===== src/rtl/alu_pkg.sv =====
// Shared ALU encodings: op2 codes, R-type funct codes and main-control ALUOp values.
// Used by the issue stage, its control decoder and the ALU itself.
package alu_pkg;

  localparam logic [2:0] OP_AND = 3'd0;
  localparam logic [2:0] OP_OR  = 3'd1;
  localparam logic [2:0] OP_ADD = 3'd2;
  localparam logic [2:0] OP_SUB = 3'd3;
  localparam logic [2:0] OP_NOR = 3'd4;
  localparam logic [2:0] OP_SLT = 3'd5;

  localparam logic [5:0] FUNCT_ADD = 6'h20;
  localparam logic [5:0] FUNCT_SUB = 6'h22;
  localparam logic [5:0] FUNCT_AND = 6'h24;
  localparam logic [5:0] FUNCT_OR  = 6'h25;
  localparam logic [5:0] FUNCT_NOR = 6'h27;
  localparam logic [5:0] FUNCT_SLT = 6'h2A;

  localparam logic [1:0] ALUOP_ADD   = 2'b00;
  localparam logic [1:0] ALUOP_SUB   = 2'b01;
  localparam logic [1:0] ALUOP_RTYPE = 2'b10;

  typedef struct packed {
    logic [2:0] op2;
    logic       illegal;
  } alu_ctrl_t;

endpackage


===== src/rtl/alu_ctrl_decode.sv =====
// Combinational ALUOp/funct -> op2 decoder; zero latency, no handshake.
// Unsupported combinations fall back to ADD and raise o_illegal.
module alu_ctrl_decode
  import alu_pkg::*;
(
  input  logic [1:0] i_aluop,
  input  logic [5:0] i_funct,
  output logic [2:0] o_op2,
  output logic       o_illegal
);

  alu_ctrl_t w_ctrl;

  always_comb begin
    w_ctrl = '{op2: OP_ADD, illegal: 1'b0};
    case (i_aluop)
      ALUOP_ADD: w_ctrl.op2 = OP_ADD;
      ALUOP_SUB: w_ctrl.op2 = OP_SUB;
      ALUOP_RTYPE: begin
        case (i_funct)
          FUNCT_AND: w_ctrl.op2 = OP_AND;
          FUNCT_OR:  w_ctrl.op2 = OP_OR;
          FUNCT_ADD: w_ctrl.op2 = OP_ADD;
          FUNCT_SUB: w_ctrl.op2 = OP_SUB;
          FUNCT_NOR: w_ctrl.op2 = OP_NOR;
          FUNCT_SLT: w_ctrl.op2 = OP_SLT;
          default:   w_ctrl.illegal = 1'b1;
        endcase
      end
      default: w_ctrl.illegal = 1'b1;
    endcase
  end

  assign o_op2     = w_ctrl.op2;
  assign o_illegal = w_ctrl.illegal;

endmodule


===== src/rtl/alu_issue_stage.sv =====
// ID/EX issue stage: decode + operand-b select, one-cycle latency behind a 2-entry skid buffer.
// in_ready is registered (!skid valid); optional ALU_ISSUE_STATS_EN adds issue/stall counters.
module alu_issue_stage
  import alu_pkg::*;
#(
  parameter int DATA_W = 32,
  parameter int IMM_W  = 16
) (
  input  logic              clk,
  input  logic              rst,
  input  logic              flush,
  input  logic              in_valid,
  output logic              in_ready,
  input  logic [DATA_W-1:0] in_rs_data,
  input  logic [DATA_W-1:0] in_rt_data,
  input  logic [IMM_W-1:0]  in_imm,
  input  logic [1:0]        in_aluop,
  input  logic [5:0]        in_funct,
  input  logic              in_alusrc,
  input  logic [4:0]        in_rd,
  input  logic              in_regwrite,
  output logic              out_valid,
  input  logic              out_ready,
  output logic [DATA_W-1:0] out_a,
  output logic [DATA_W-1:0] out_b,
  output logic [2:0]        out_op2,
  output logic [4:0]        out_rd,
  output logic              out_regwrite,
  output logic              out_illegal
`ifdef ALU_ISSUE_STATS_EN
  ,
  output logic [31:0]       stat_issued,
  output logic [31:0]       stat_stall
`endif
);

  typedef struct packed {
    logic [DATA_W-1:0] a;
    logic [DATA_W-1:0] b;
    logic [2:0]        op2;
    logic [4:0]        rd;
    logic              regwrite;
    logic              illegal;
  } entry_t;

  entry_t            r_head, r_skid;
  logic              r_head_vld, r_skid_vld;
  entry_t            w_in;
  logic [2:0]        w_op2;
  logic              w_illegal;
  logic              w_head_free;
  logic [DATA_W-1:0] w_imm_ext;

  alu_ctrl_decode u_decode (
    .i_aluop   (in_aluop),
    .i_funct   (in_funct),
    .o_op2     (w_op2),
    .o_illegal (w_illegal)
  );

  assign w_imm_ext = {{(DATA_W-IMM_W){in_imm[IMM_W-1]}}, in_imm};

  always_comb begin
    w_in          = '0;
    w_in.a        = in_rs_data;
    w_in.b        = in_alusrc ? w_imm_ext : in_rt_data;
    w_in.op2      = w_op2;
    w_in.rd       = in_rd;
    w_in.regwrite = in_regwrite && !w_illegal;
    w_in.illegal  = w_illegal;
  end

  assign w_head_free = !r_head_vld || out_ready;

  // A full skid always drains into a free head first, so input is only taken while skid is empty.
  always_ff @(posedge clk) begin
    if (rst) begin
      r_head     <= '0;
      r_skid     <= '0;
      r_head_vld <= 1'b0;
      r_skid_vld <= 1'b0;
    end else if (flush) begin
      r_head_vld <= 1'b0;
      r_skid_vld <= 1'b0;
    end else if (w_head_free) begin
      if (r_skid_vld) begin
        r_head     <= r_skid;
        r_head_vld <= 1'b1;
        r_skid_vld <= 1'b0;
      end else if (in_valid) begin
        r_head     <= w_in;
        r_head_vld <= 1'b1;
      end else begin
        r_head_vld <= 1'b0;
      end
    end else if (in_valid && !r_skid_vld) begin
      r_skid     <= w_in;
      r_skid_vld <= 1'b1;
    end
  end

  assign in_ready     = !r_skid_vld;
  assign out_valid    = r_head_vld;
  assign out_a        = r_head.a;
  assign out_b        = r_head.b;
  assign out_op2      = r_head.op2;
  assign out_rd       = r_head.rd;
  assign out_regwrite = r_head.regwrite;
  assign out_illegal  = r_head.illegal;

`ifdef ALU_ISSUE_STATS_EN
  logic [31:0] r_stat_issued, r_stat_stall;

  always_ff @(posedge clk) begin
    if (rst) begin
      r_stat_issued <= '0;
      r_stat_stall  <= '0;
    end else begin
      if (r_head_vld && out_ready)  r_stat_issued <= r_stat_issued + 32'd1;
      if (r_head_vld && !out_ready) r_stat_stall  <= r_stat_stall + 32'd1;
    end
  end

  assign stat_issued = r_stat_issued;
  assign stat_stall  = r_stat_stall;
`endif

endmodule

===== config.mk =====
export PLATFORM = ihp-sg13g2
export DESIGN_NAME = alu_issue_stage
export DESIGN_NICKNAME = d
export VERILOG_FILES = /design/src/rtl/alu_pkg.sv /design/src/rtl/alu_ctrl_decode.sv /design/src/rtl/alu_issue_stage.sv
export SDC_FILE = /design/constraint.sdc
export NUM_CORES = 1
export LEC_CHECK = 0
export ABC_AREA = 1
export BUFFER_PORTS_ARGS = -buffer_cell sg13g2_buf_2
export CORE_UTILIZATION = 50
export DETAILED_ROUTE_END_ITERATION = 8
export PLACE_DENSITY = 0.77
export SLEW_MARGIN = 20
export SYNTH_ARGS = -nofsm -noshare
export SYNTH_HDL_FRONTEND = slang
export SYNTH_SLANG_ARGS = --single-unit

===== constraint.sdc =====
create_clock -name clk -period 1.9 [get_ports clk]
set_clock_uncertainty 0.1 [all_clocks]
set_input_delay 0.38 -clock clk [delete_from_list [all_inputs] [get_ports clk]]
set_output_delay 0.38 -clock clk [all_outputs]
set_load 0.01 [all_outputs]

==> flow_summary.rst, run 1 <==
.. list-table::
   :header-rows: 1

   * - Metric
     - Value
   * - Run status
     - finished with violations
   * - Failing checks
     - fanout limit
   * - Hold Worst Slack
     - 49.8 ps
   * - Global-route wire length before repair
     - 42.3 mm
   * - Non-filler cells in the finished layout
     - 1290
   * - Most used cell along the critical path
     - buf_1
   * - Post-synthesis cell area
     - 13600 sq um
   * - Endpoint type of the worst setup path
     - register
   * - Number of cells on the worst reg-to-reg path
     - 9
   * - Total DRC errors in the routed layout
     - 0
   * - Layout cell share with drive strength beyond 1
     - 0.193
   * - Final HPWL from detailed placement
     - 21.5 mm
   * - Clock latency at the later pin of the worst-skew pair
     - 370 ps
   * - Relative contribution of the clock network to total power
     - 0.418
   * - CP cell instances
     - buf_1 > nor2_2 > nor2_1 > nand2_1 > inv_4 > buf_1 > buf_1 > o21ai_1 > a21oi_1
   * - Fmax achieved
     - 601 MHz
   * - Highest cell delay on the worst timing path
     - 220 ps
   * - Area of all placed cells without fillers
     - 17800 sq um
   * - Number of vias after detailed routing
     - 6715
   * - Area enclosed by the die boundary
     - 39900 sq um
   * - Proportion of power drawn by flip-flops and latches
     - 0.521
   * - Count of distinct cell types in the synthesized netlist
     - 24
   * - Capturing point of the worst reg2reg path
     - out_b[23]$_SDFFE_PP0P_
   * - Antenna Violating Nets Remaining
     - 0
   * - RSZ-0062 raised after global routing
     - no
   * - Post-Place Cells
     - 1231
   * - Count of final max-slew check failures
     - 0
   * - Top library cells by usage in the layout, fill and taps aside
     - o21ai_1, buf_2, a21oi_1, dfrbpq_1, tiehi
   * - Number of search-and-repair iterations in the first detailed-routing pass
     - 4
   * - Metal2 demand-to-capacity share in global routing
     - 0.227
   * - Clock slew at the register clock pins of the worst setup and hold paths
     - 20 ps
   * - Design Power
     - 8.59 mW
   * - Metal3 usage in global routing
     - 0.141
   * - Total clock buffers created by CTS
     - 49
   * - Setup slack of the worst register-to-register path
     - 240 ps
   * - Max-cap violations
     - 0
   * - Most frequent standard cell in the layout excluding fill and tap cells
     - o21ai_1
   * - Bufs on Longest Clock Path
     - 3
   * - Number of gates given a new drive strength after cts
     - 0
   * - Port Buffers
     - 175
   * - Worst slew slack as a fraction of its limit
     - 0.903
   * - Clock tree from TritonCTS
     - built
   * - Final hold violations
     - 0
   * - Tightest Hold Check Type
     - input pin to register
   * - Power density cells
     - 481 nW/um^2
   * - Routed wire length
     - 27.2 mm
   * - Cell at the root of the clock tree
     - buf_8
   * - Via count of the first global-routing pass
     - 6836
   * - Core Rows
     - 43
   * - Largest driver fanout on the critical path
     - 8
   * - CP Launch Point
     - r_skid_vld$_SDFFE_PP0P_
   * - Number of buffers added for setup after CTS
     - 0
   * - Antenna violations before repair
     - 0
   * - Metal4 routing resource usage after global routing
     - 0.00167
   * - Switching power share of the total
     - 0.167
   * - Setup crit end
     - out_b[23]$_SDFFE_PP0P_
   * - Average routed wire per standard cell
     - 21.1 um
   * - Class of the most critical setup path
     - register to register
   * - Number of synthesized register bits
     - 150
   * - Gate count of the mapped netlist
     - 862
   * - Psw
     - 1.43 mW
   * - Global routing's busiest layer
     - Metal2
   * - Placer Congestion
     - 0.549
   * - Area of the core
     - 26700 sq um
   * - Placed Instance Area
     - 16300 sq um
   * - Starting density of the core
     - 0.508
   * - Layout net count
     - 1382
   * - Number of warnings reported in the yosys synthesis log
     - 1
   * - Comb power frac
     - 0.061
   * - DRT iter0 DRCs
     - 365
   * - Worst vdd ir
     - 4500 uV
   * - TAP cells
     - 0
   * - Sum of overflow across all layers after global routing
     - 0
   * - Die Y-Extent
     - 200 um
   * - Final critical path time including I/O delays and setup
     - 1660 ps
   * - Synthesis-to-finish area growth
     - 31.6%
   * - Width of the die
     - 200 um
   * - Number of hold buffers added after CTS
     - 0
   * - CTS H-tree depth
     - 5
   * - Pin count of the biggest net entering global routing
     - 17
   * - Gr usage total
     - 0.0903
   * - Slew at the pin with the worst max-slew slack
     - 244 ps
   * - Data arrival at the endpoint of the critical path
     - 1800 ps
   * - Reg-to-reg startpoint
     - r_skid_vld$_SDFFE_PP0P_
   * - Via-to-Cell Ratio
     - 5.21
   * - Setup total negative slack
     - 0 ps
   * - Sink count of the clock tree
     - 150
   * - Slowest cell on the critical path
     - dfrbpq_1
   * - Antenna cell count
     - 0
   * - Average footprint of a synthesized cell
     - 15.7 sq um
   * - Period utilization
     - 0.876
   * - Leak
     - 664 nW
   * - Ports
     - 176
   * - Count of final setup violators
     - 0
   * - Internal power component
     - 7.16 mW
   * - Max-fanout violation count
     - 1
   * - Critical path data required time
     - 2040 ps
   * - Share of synthesized area occupied by flip-flops and latches
     - 0.542
   * - CP startpoint kind
     - register
## sequential cells by signal, indices dropped and copies added, names as in the netlist
register      count
out_a            32
out_b            32
out_op2           3
out_illegal       1
r_skid_vld        1
r_skid           74
out_rd            5
out_regwrite      1
out_valid         1
## metal layers
metal	wire length, um	vias to the layer above
Metal1	-	3688
Metal2	14600	2908
Metal3	12000	115
Metal4	605	4
Metal5	6	-
## synth_stat cells
master	instances	area (sq um)
o21ai_1	202	1830
a21oi_1	183	1660
dfrbpq_1	150	7350
inv_1	130	708
nand2_1	78	566
buf_1	29	210
buf_2	17	154
mux2_1	15	272
buf_8	12	283
buf_4	11	160
nor2_1	5	36.3
a21oi_2	4	58.1
nand2_2	4	43.5
nor2b_1	4	36.3
inv_4	3	32.7
nand3_1	3	27.2
nand3b_1	3	38.1
nand4_1	2	21.8
nor2_2	2	21.8
and3_1	1	12.7
inv_8	1	18.1
nand2b_1	1	9.07
nor3_1	1	9.07
tiehi	1	7.26
## power by group through the flow
stage	combinational, mW	clock, mW	sequential, mW
2_1_floorplan	0.283	0	4.52
3_3_place_gp	0.512	0	4.50
3_5_place_dp	0.522	0	4.51
4_1_cts	0.525	3.64	4.47
5_1_grt	0.594	3.79	4.48
6_report	0.527	3.59	4.47
## worst max-delay path: cells and delay by family, from the launching register on
kind / cells / cell delay [ps]
compound gates: 2 / 180
simple gates: 3 / 370
flops: 1 / 220
buf+inv: 4 / 670
## area by class of cell
cell class / instances / area (sq um)
Clock buffer: 49 / 1500
Clock inverter: 10 / 54.4
Fill cell: 1350 / 8830
Inverter: 134 / 758
Multi-Input combinational cell: 508 / 4640
Sequential cell: 150 / 7350
Tie cell: 150 / 1090
Timing Repair Buffer: 289 / 2450
## through the flow
step / worst slack [ps] / utilization
6_report: 236 / 0.669
5_1_grt: 134 / 0.669
4_1_cts: 252 / 0.669
3_5_place_dp: 262 / 0.610
3_3_place_gp: 276 / 0.610
2_1_floorplan: 708 / -
## kinds of logic (layout without fill, tap and decap cells)
logic type / Yosys count / in the layout / synth area share
and+or+nand+nor: 104 / 104 / 0.0606
AOI/OAI and AO/OA: 389 / 389 / 0.262
muxes: 15 / 15 / 0.0201
other: 1 / 150 / 0.000535
DFF: 150 / 150 / 0.542
buffers and inverters: 203 / 482 / 0.115
## worst min path at each step
stage                            start                       to  slack, ps  cells after the start
2_1_floorplan  r_skid[10]$_SDFFE_PP0P_  r_skid[10]$_SDFFE_PP0P_        170                      2
3_3_place_gp     out_a[5]$_SDFFE_PP0P_    out_a[5]$_SDFFE_PP0P_        170                      2
3_5_place_dp   r_skid[12]$_SDFFE_PP0P_  r_skid[12]$_SDFFE_PP0P_        180                      2
4_1_cts                            rst  out_op2[0]$_SDFFE_PP0P_         30                      2
5_1_grt                            rst  out_op2[0]$_SDFFE_PP0P_         20                      2
6_report                           rst  out_op2[0]$_SDFFE_PP0P_         50                      2
No activity file was read; power rests on OpenSTA's default activity.
==> run 2: changes to the inputs <==
CORE_UTILIZATION = 25   (was 50)
PLACE_DENSITY = 0.45   (was 0.77)
==> flow_summary.rst, run 2 (synthesis results as in run 1) <==
.. list-table::
   :header-rows: 1

   * - Metric
     - Value
   * - Run status
     - finished with violations
   * - Failing checks
     - fanout limit
   * - Max-fanout violation count
     - 1
   * - Final critical path time including I/O delays and setup
     - 1520 ps
   * - Sum of overflow across all layers after global routing
     - 0
   * - Number of gates given a new drive strength after cts
     - 0
   * - TAP cells
     - 0
   * - Count of cells along the worst hold path
     - 2
   * - Highest cell delay on the worst timing path
     - 240 ps
   * - Global-route wire length before repair
     - 47.6 mm
   * - Clock tree from TritonCTS
     - built
   * - Fmax achieved
     - 660 MHz
   * - Power density cells
     - 482 nW/um^2
   * - CTS H-tree depth
     - 5
   * - Data arrival at the endpoint of the critical path
     - 1660 ps
   * - Clock slew at the register clock pins of the worst setup and hold paths
     - 30 ps
   * - Number of hold buffers added after CTS
     - 0
   * - Area taken by flip-flops and latches
     - 7350 sq um
   * - DRT iter0 DRCs
     - 214
   * - Synthesis-to-finish area growth
     - 32.5%
   * - Area enclosed by the die boundary
     - 71800 sq um
   * - Leak
     - 2290 nW
   * - Worst vdd ir
     - 7620 uV
   * - Antenna Violating Nets Remaining
     - 0
   * - Port Buffers
     - 175
   * - Max FFs per register
     - 74
   * - Layout cell share with drive strength beyond 1
     - 0.200
   * - Final hold violations
     - 0
   * - Via-to-Cell Ratio
     - 5.04
   * - Pin count of the biggest net entering global routing
     - 17
   * - Most used cell along the critical path
     - buf_1
   * - Routed wire length
     - 30.9 mm
   * - CP startpoint kind
     - register
   * - Count of final setup violators
     - 0
   * - Sink count of the clock tree
     - 150
   * - Largest driver fanout on the critical path
     - 8
   * - Die Y-Extent
     - 268 um
   * - Endpoint type of the worst setup path
     - register
   * - Total DRC errors in the routed layout
     - 0
   * - Number of buffers added for setup after CTS
     - 0
   * - Final HPWL from detailed placement
     - 24.3 mm
   * - Via count of the first global-routing pass
     - 7232
   * - Antenna violations before repair
     - 0
   * - Placer Congestion
     - 0.542
   * - Area occupied by multi-input gates
     - 4640 sq um
   * - Count of final max-slew check failures
     - 0
   * - Antenna cell count
     - 0
   * - Register with the most flip-flops
     - r_skid
   * - Layout net count
     - 1390
   * - Top library cells by usage in the layout, fill and taps aside
     - o21ai_1, buf_2, a21oi_1, dfrbpq_1, tiehi
   * - Number of search-and-repair iterations in the first detailed-routing pass
     - 4
   * - Bufs on Longest Clock Path
     - 3
   * - Starting density of the core
     - 0.253
   * - Average routed wire per standard cell
     - 23.8 um
   * - Ports
     - 176
   * - Core Rows
     - 61
   * - Number of vias after detailed routing
     - 6544
   * - Slowest cell on the critical path
     - dfrbpq_1
   * - Setup total negative slack
     - 0 ps
   * - RSZ-0062 raised after global routing
     - no
   * - Tightest Hold Check Type
     - input pin to register
   * - Max-cap violations
     - 0
   * - Slew at the pin with the worst max-slew slack
     - 276 ps
   * - Width of the die
     - 268 um
   * - Filler Cell Count
     - 3642
   * - Critical path data required time
     - 2050 ps
   * - Number of cells on the worst reg-to-reg path
     - 6
   * - Setup slack of the worst register-to-register path
     - 380 ps
   * - Cell at the root of the clock tree
     - buf_8
   * - Worst slew slack as a fraction of its limit
     - 0.890
   * - Area of all placed cells without fillers
     - 18000 sq um
   * - CP cell instances
     - buf_1 > buf_1 > buf_1 > buf_1 > a21oi_1 > a21oi_1
   * - Placed Instance Area
     - 16400 sq um
   * - Area of the core
     - 53600 sq um
   * - Period utilization
     - 0.798
   * - Class of the most critical setup path
     - register to register
   * - Total clock buffers created by CTS
     - 49
   * - Clock latency at the later pin of the worst-skew pair
     - 370 ps
   * - Gr usage total
     - 0.0573
   * - Most frequent standard cell in the layout excluding fill and tap cells
     - o21ai_1
run 2: area by class of cell:
type,instances,share of cell area
timing repair buffer,297,0.143
sequential,150,0.409
tie,150,0.0606
inverter,134,0.0422
multi-input combinational,508,0.258
clock inverter,10,0.00303
clock buffer,49,0.0837
run 2: worst paths after layout:
path	startpoint	endpoint
hold reg to reg	out_a[11]$_SDFFE_PP0P_	out_a[11]$_SDFFE_PP0P_
hold / removal	rst	out_regwrite$_SDFFE_PP0P_
setup reg to reg	r_skid_vld$_SDFFE_PP0P_	out_b[12]$_SDFFE_PP0P_
setup / recovery	r_skid_vld$_SDFFE_PP0P_	out_b[12]$_SDFFE_PP0P_
run 2: through the flow:
| stage | total power [mW] | std cells | utilization | setup WS, ps | hold WS (ps) |
|---|---|---|---|---|---|
| 2_1_floorplan | 4.80 | 1011 | - | 708 | 167 |
| 3_3_place_gp | 5.06 | 1239 | 0.306 | 269 | 175 |
| 3_5_place_dp | 5.06 | 1239 | 0.306 | 239 | 178 |
| 4_1_cts | 8.77 | 1298 | 0.336 | 316 | 30.6 |
| 5_1_grt | 8.99 | 1298 | 0.336 | 193 | 27.3 |
| 6_report | 8.67 | 1298 | 0.336 | 385 | 53.9 |
run 2: layer usage:
metal | vias to the layer above | routed length, um | track usage
Metal4 | 2 | 89 | 0
Metal1 | 3693 | - | -
Metal5 | - | 7 | 0
Metal2 | 2828 | 15400 | 0.125
Metal3 | 21 | 15400 | 0.105
run 2: power breakdown:
group	switching (mW)	internal, mW	total [mW]
clock network	1.14	2.51	3.65
registers	0.0409	4.43	4.47
logic	0.319	0.223	0.542
run 2: worst max-delay path: cells and delay by family (launching register included):
family                 cells  cell delay [ps]
buffers and inverters      4              850
AO/OA/AOI/OAI              2              200
flip-flops                 1              240
==> run 3: changes to the inputs <==
ABC_AREA = 0   (was 1)
PLACE_DENSITY = 0.46   (was 0.45)
clock period = 1.31 ns   (was 1.9 ns; I/O delays follow)
==> flow_summary.rst, run 3 <==
.. list-table::
   :header-rows: 1

   * - Metric
     - Value
   * - Setup slack of the worst register-to-register path
     - 80 ps
   * - Antenna cell count
     - 0
   * - Tightest Hold Check Type
     - input pin to register
   * - Max FFs per register
     - 74
   * - Endpoint type of the worst setup path
     - register
   * - Antenna Violating Nets Remaining
     - 0
   * - Layout net count
     - 1379
   * - Area enclosed by the die boundary
     - 75100 sq um
   * - Final hold violations
     - 0
   * - Proportion of netlist area held by the largest area contributor
     - 0.514
   * - Gate count of the mapped netlist
     - 803
   * - Average routed wire per standard cell
     - 26.0 um
   * - Sum of overflow across all layers after global routing
     - 0
   * - Number of vias after detailed routing
     - 6552
   * - Data arrival at the endpoint of the critical path
     - 1390 ps
   * - CTS H-tree depth
     - 5
   * - Top-count cell post-synth
     - dfrbpq_1
   * - Layout cell share with drive strength beyond 1
     - 0.232
   * - Count of cells along the worst hold path
     - 3
   * - Fmax achieved
     - 800 MHz
   * - Via count of the first global-routing pass
     - 7111
   * - Count of final max-slew check failures
     - 0
   * - Max-fanout violation count
     - 1
   * - Run status
     - finished with violations
   * - Routed wire length
     - 33.5 mm
   * - Power density cells
     - 646 nW/um^2
   * - Synthesis-to-finish area growth
     - 38.1%
   * - Gr usage total
     - 0.0587
   * - Clock tree from TritonCTS
     - built
   * - Comb power frac
     - 0.075
   * - Relative contribution of the clock network to total power
     - 0.419
   * - Register with the most flip-flops
     - r_skid
   * - Slew at the pin with the worst max-slew slack
     - 199 ps
   * - Filler Cell Count
     - 3651
   * - Internal power component
     - 10.5 mW
   * - Leak
     - 2380 nW
   * - Most frequent standard cell in the layout excluding fill and tap cells
     - buf_2
   * - DRT iter0 DRCs
     - 205
   * - Final HPWL from detailed placement
     - 26.4 mm
   * - Clock latency at the later pin of the worst-skew pair
     - 380 ps
   * - Width of the die
     - 274 um
   * - Number of cells on the worst reg-to-reg path
     - 7
   * - Critical path data required time
     - 1450 ps
   * - Die Y-Extent
     - 274 um
   * - Post-synthesis cell area
     - 14300 sq um
   * - Number of warnings reported in the yosys synthesis log
     - 1
   * - Starting density of the core
     - 0.256
   * - Bufs on Longest Clock Path
     - 3
   * - Class of the most critical setup path
     - input pin to register
   * - Antenna violations before repair
     - 0
   * - Post-Place Cells
     - 1182
   * - Number of search-and-repair iterations in the first detailed-routing pass
     - 4
   * - RSZ-0062 raised after global routing
     - no
   * - Period utilization
     - 0.954
   * - Cell at the root of the clock tree
     - buf_8
   * - Sink count of the clock tree
     - 150
   * - Psw
     - 2.20 mW
   * - Area of the core
     - 55900 sq um
   * - Clock slew at the register clock pins of the worst setup and hold paths
     - 20 ps
   * - Worst vdd ir
     - 9470 uV
   * - Design Power
     - 12.7 mW
   * - Max-cap violations
     - 0
   * - Port Buffers
     - 175
   * - Ports
     - 176
   * - Final critical path time including I/O delays and setup
     - 1250 ps
   * - Count of distinct cell types in the synthesized netlist
     - 29
   * - Count of final setup violators
     - 0
   * - Switching power share of the total
     - 0.172
   * - Dominant cell type by area after synthesis
     - dfrbpq_1
   * - Share of synthesized area occupied by flip-flops and latches
     - 0.514
   * - Average footprint of a synthesized cell
     - 17.8 sq um
   * - Top post-synthesis cells by area
     - dfrbpq_1, mux2_1, nor2_1
   * - Worst slew slack as a fraction of its limit
     - 0.921
   * - Hold Worst Slack
     - 60.0 ps
   * - Global-route wire length before repair
     - 50.7 mm
   * - Non-filler cells in the finished layout
     - 1287
   * - Total DRC errors in the routed layout
     - 0
   * - Via-to-Cell Ratio
     - 5.09
   * - Core Rows
     - 62
   * - Area of all placed cells without fillers
     - 19700 sq um
   * - Top library cells by usage in the layout, fill and taps aside
     - buf_2, tiehi, dfrbpq_1, nor2_1, nand2_1
   * - Largest driver fanout on the critical path
     - 8
   * - TAP cells
     - 0
   * - CP startpoint kind
     - input pin
   * - Placer Congestion
     - 0.521
   * - Placed Instance Area
     - 17400 sq um
   * - Pin count of the biggest net entering global routing
     - 17
   * - Most used flip-flop cell after synthesis
     - dfrbpq_1
   * - Number of synthesized register bits
     - 150
   * - Failing checks
     - fanout limit
   * - Total clock buffers created by CTS
     - 49
   * - Leading cell types by count after synthesis
     - dfrbpq_1, nor2_1, nand2_1, mux2_1, a21oi_1
   * - Proportion of power drawn by flip-flops and latches
     - 0.506
run 3: changes by cell type after synthesis, sizes merged, moves of 3 or more:
cell / previous run / this run
a21o: 0 / 4
a21oi: 187 / 78
and3: 1 / 5
buf: 69 / 64
inv: 134 / 4
mux2: 15 / 103
nand2: 82 / 140
nand2b: 1 / 5
nand3: 3 / 6
nor2: 7 / 146
nor3: 1 / 76
o21ai: 202 / 8
run 3: final timing paths:
check | from | to
min | in_valid | out_valid$_SDFFE_PP0P_
max | out_ready | r_skid[31]$_SDFFE_PP0P_
max reg2reg | r_skid_vld$_SDFFE_PP0P_ | out_op2[0]$_SDFFE_PP0P_
min reg2reg | out_b[25]$_SDFFE_PP0P_ | out_b[25]$_SDFFE_PP0P_
run 3: critical path: stages:
cell and delay, ps:
dlygate4sd3_1 360, buf_2 80, nor2b_2 90, and3_1 160, buf_8 110, buf_8 90, buf_8 80, nor2_1 30
nor3_1 100
run 3: kinds of logic after synthesis:
family	after synthesis	synth area share
simple gates	390	0.216
compound gates	91	0.0589
mux	103	0.131
buf+inv	68	0.0799
flops	150	0.514
other cells	1	0.000508
run 3: power groups by stage:
| stage | Clock, mW | Combinational (mW) | Sequential (mW) |
|---|---|---|---|
| finish | 5.34 | 0.959 | 6.45 |
| global route | 5.67 | 1.06 | 6.46 |
| floorplan | 0 | 0.494 | 6.51 |
| detailed placement | 0 | 0.892 | 6.50 |
| global placement | 0 | 0.895 | 6.50 |
| CTS | 5.43 | 0.974 | 6.45 |
run 3: metal layers:
metal	wire length, um	track usage	part of all wire
Metal5	0	0	0
Metal2	18200	0.142	0.54
Metal3	15100	0.0975	0.45
Metal4	161	0	0.0048
run 3: timing repair:
item,CTS,global route
endpoints found under the setup margin,1,73
setup buffers,5,0
hold endpoints to repair,41,0
gates resized for setup,9,6
hold buffers,42,0
run 3: final cells by class:
class / count / area, sq um / share of cell area
Multi-Input combinational cell: 584 / 5800 / 0.294
Tie cell: 150 / 1090 / 0.0552
Clock buffer: 49 / 1500 / 0.0762
Sequential cell: 150 / 7350 / 0.372
Clock inverter: 10 / 54.4 / 0.00276
Timing Repair Buffer: 340 / 3890 / 0.197
Inverter: 4 / 50.8 / 0.00257
run 3: metrics by stage:
step	util	setup WS (ps)	TNS [ps]
2_1_floorplan	-	250	0
3_3_place_gp	0.310	53.6	0
3_5_place_dp	0.310	48.3	0
4_1_cts	0.354	-8.49	-8.49
5_1_grt	0.353	2.92	0
6_report	0.353	60.5	0
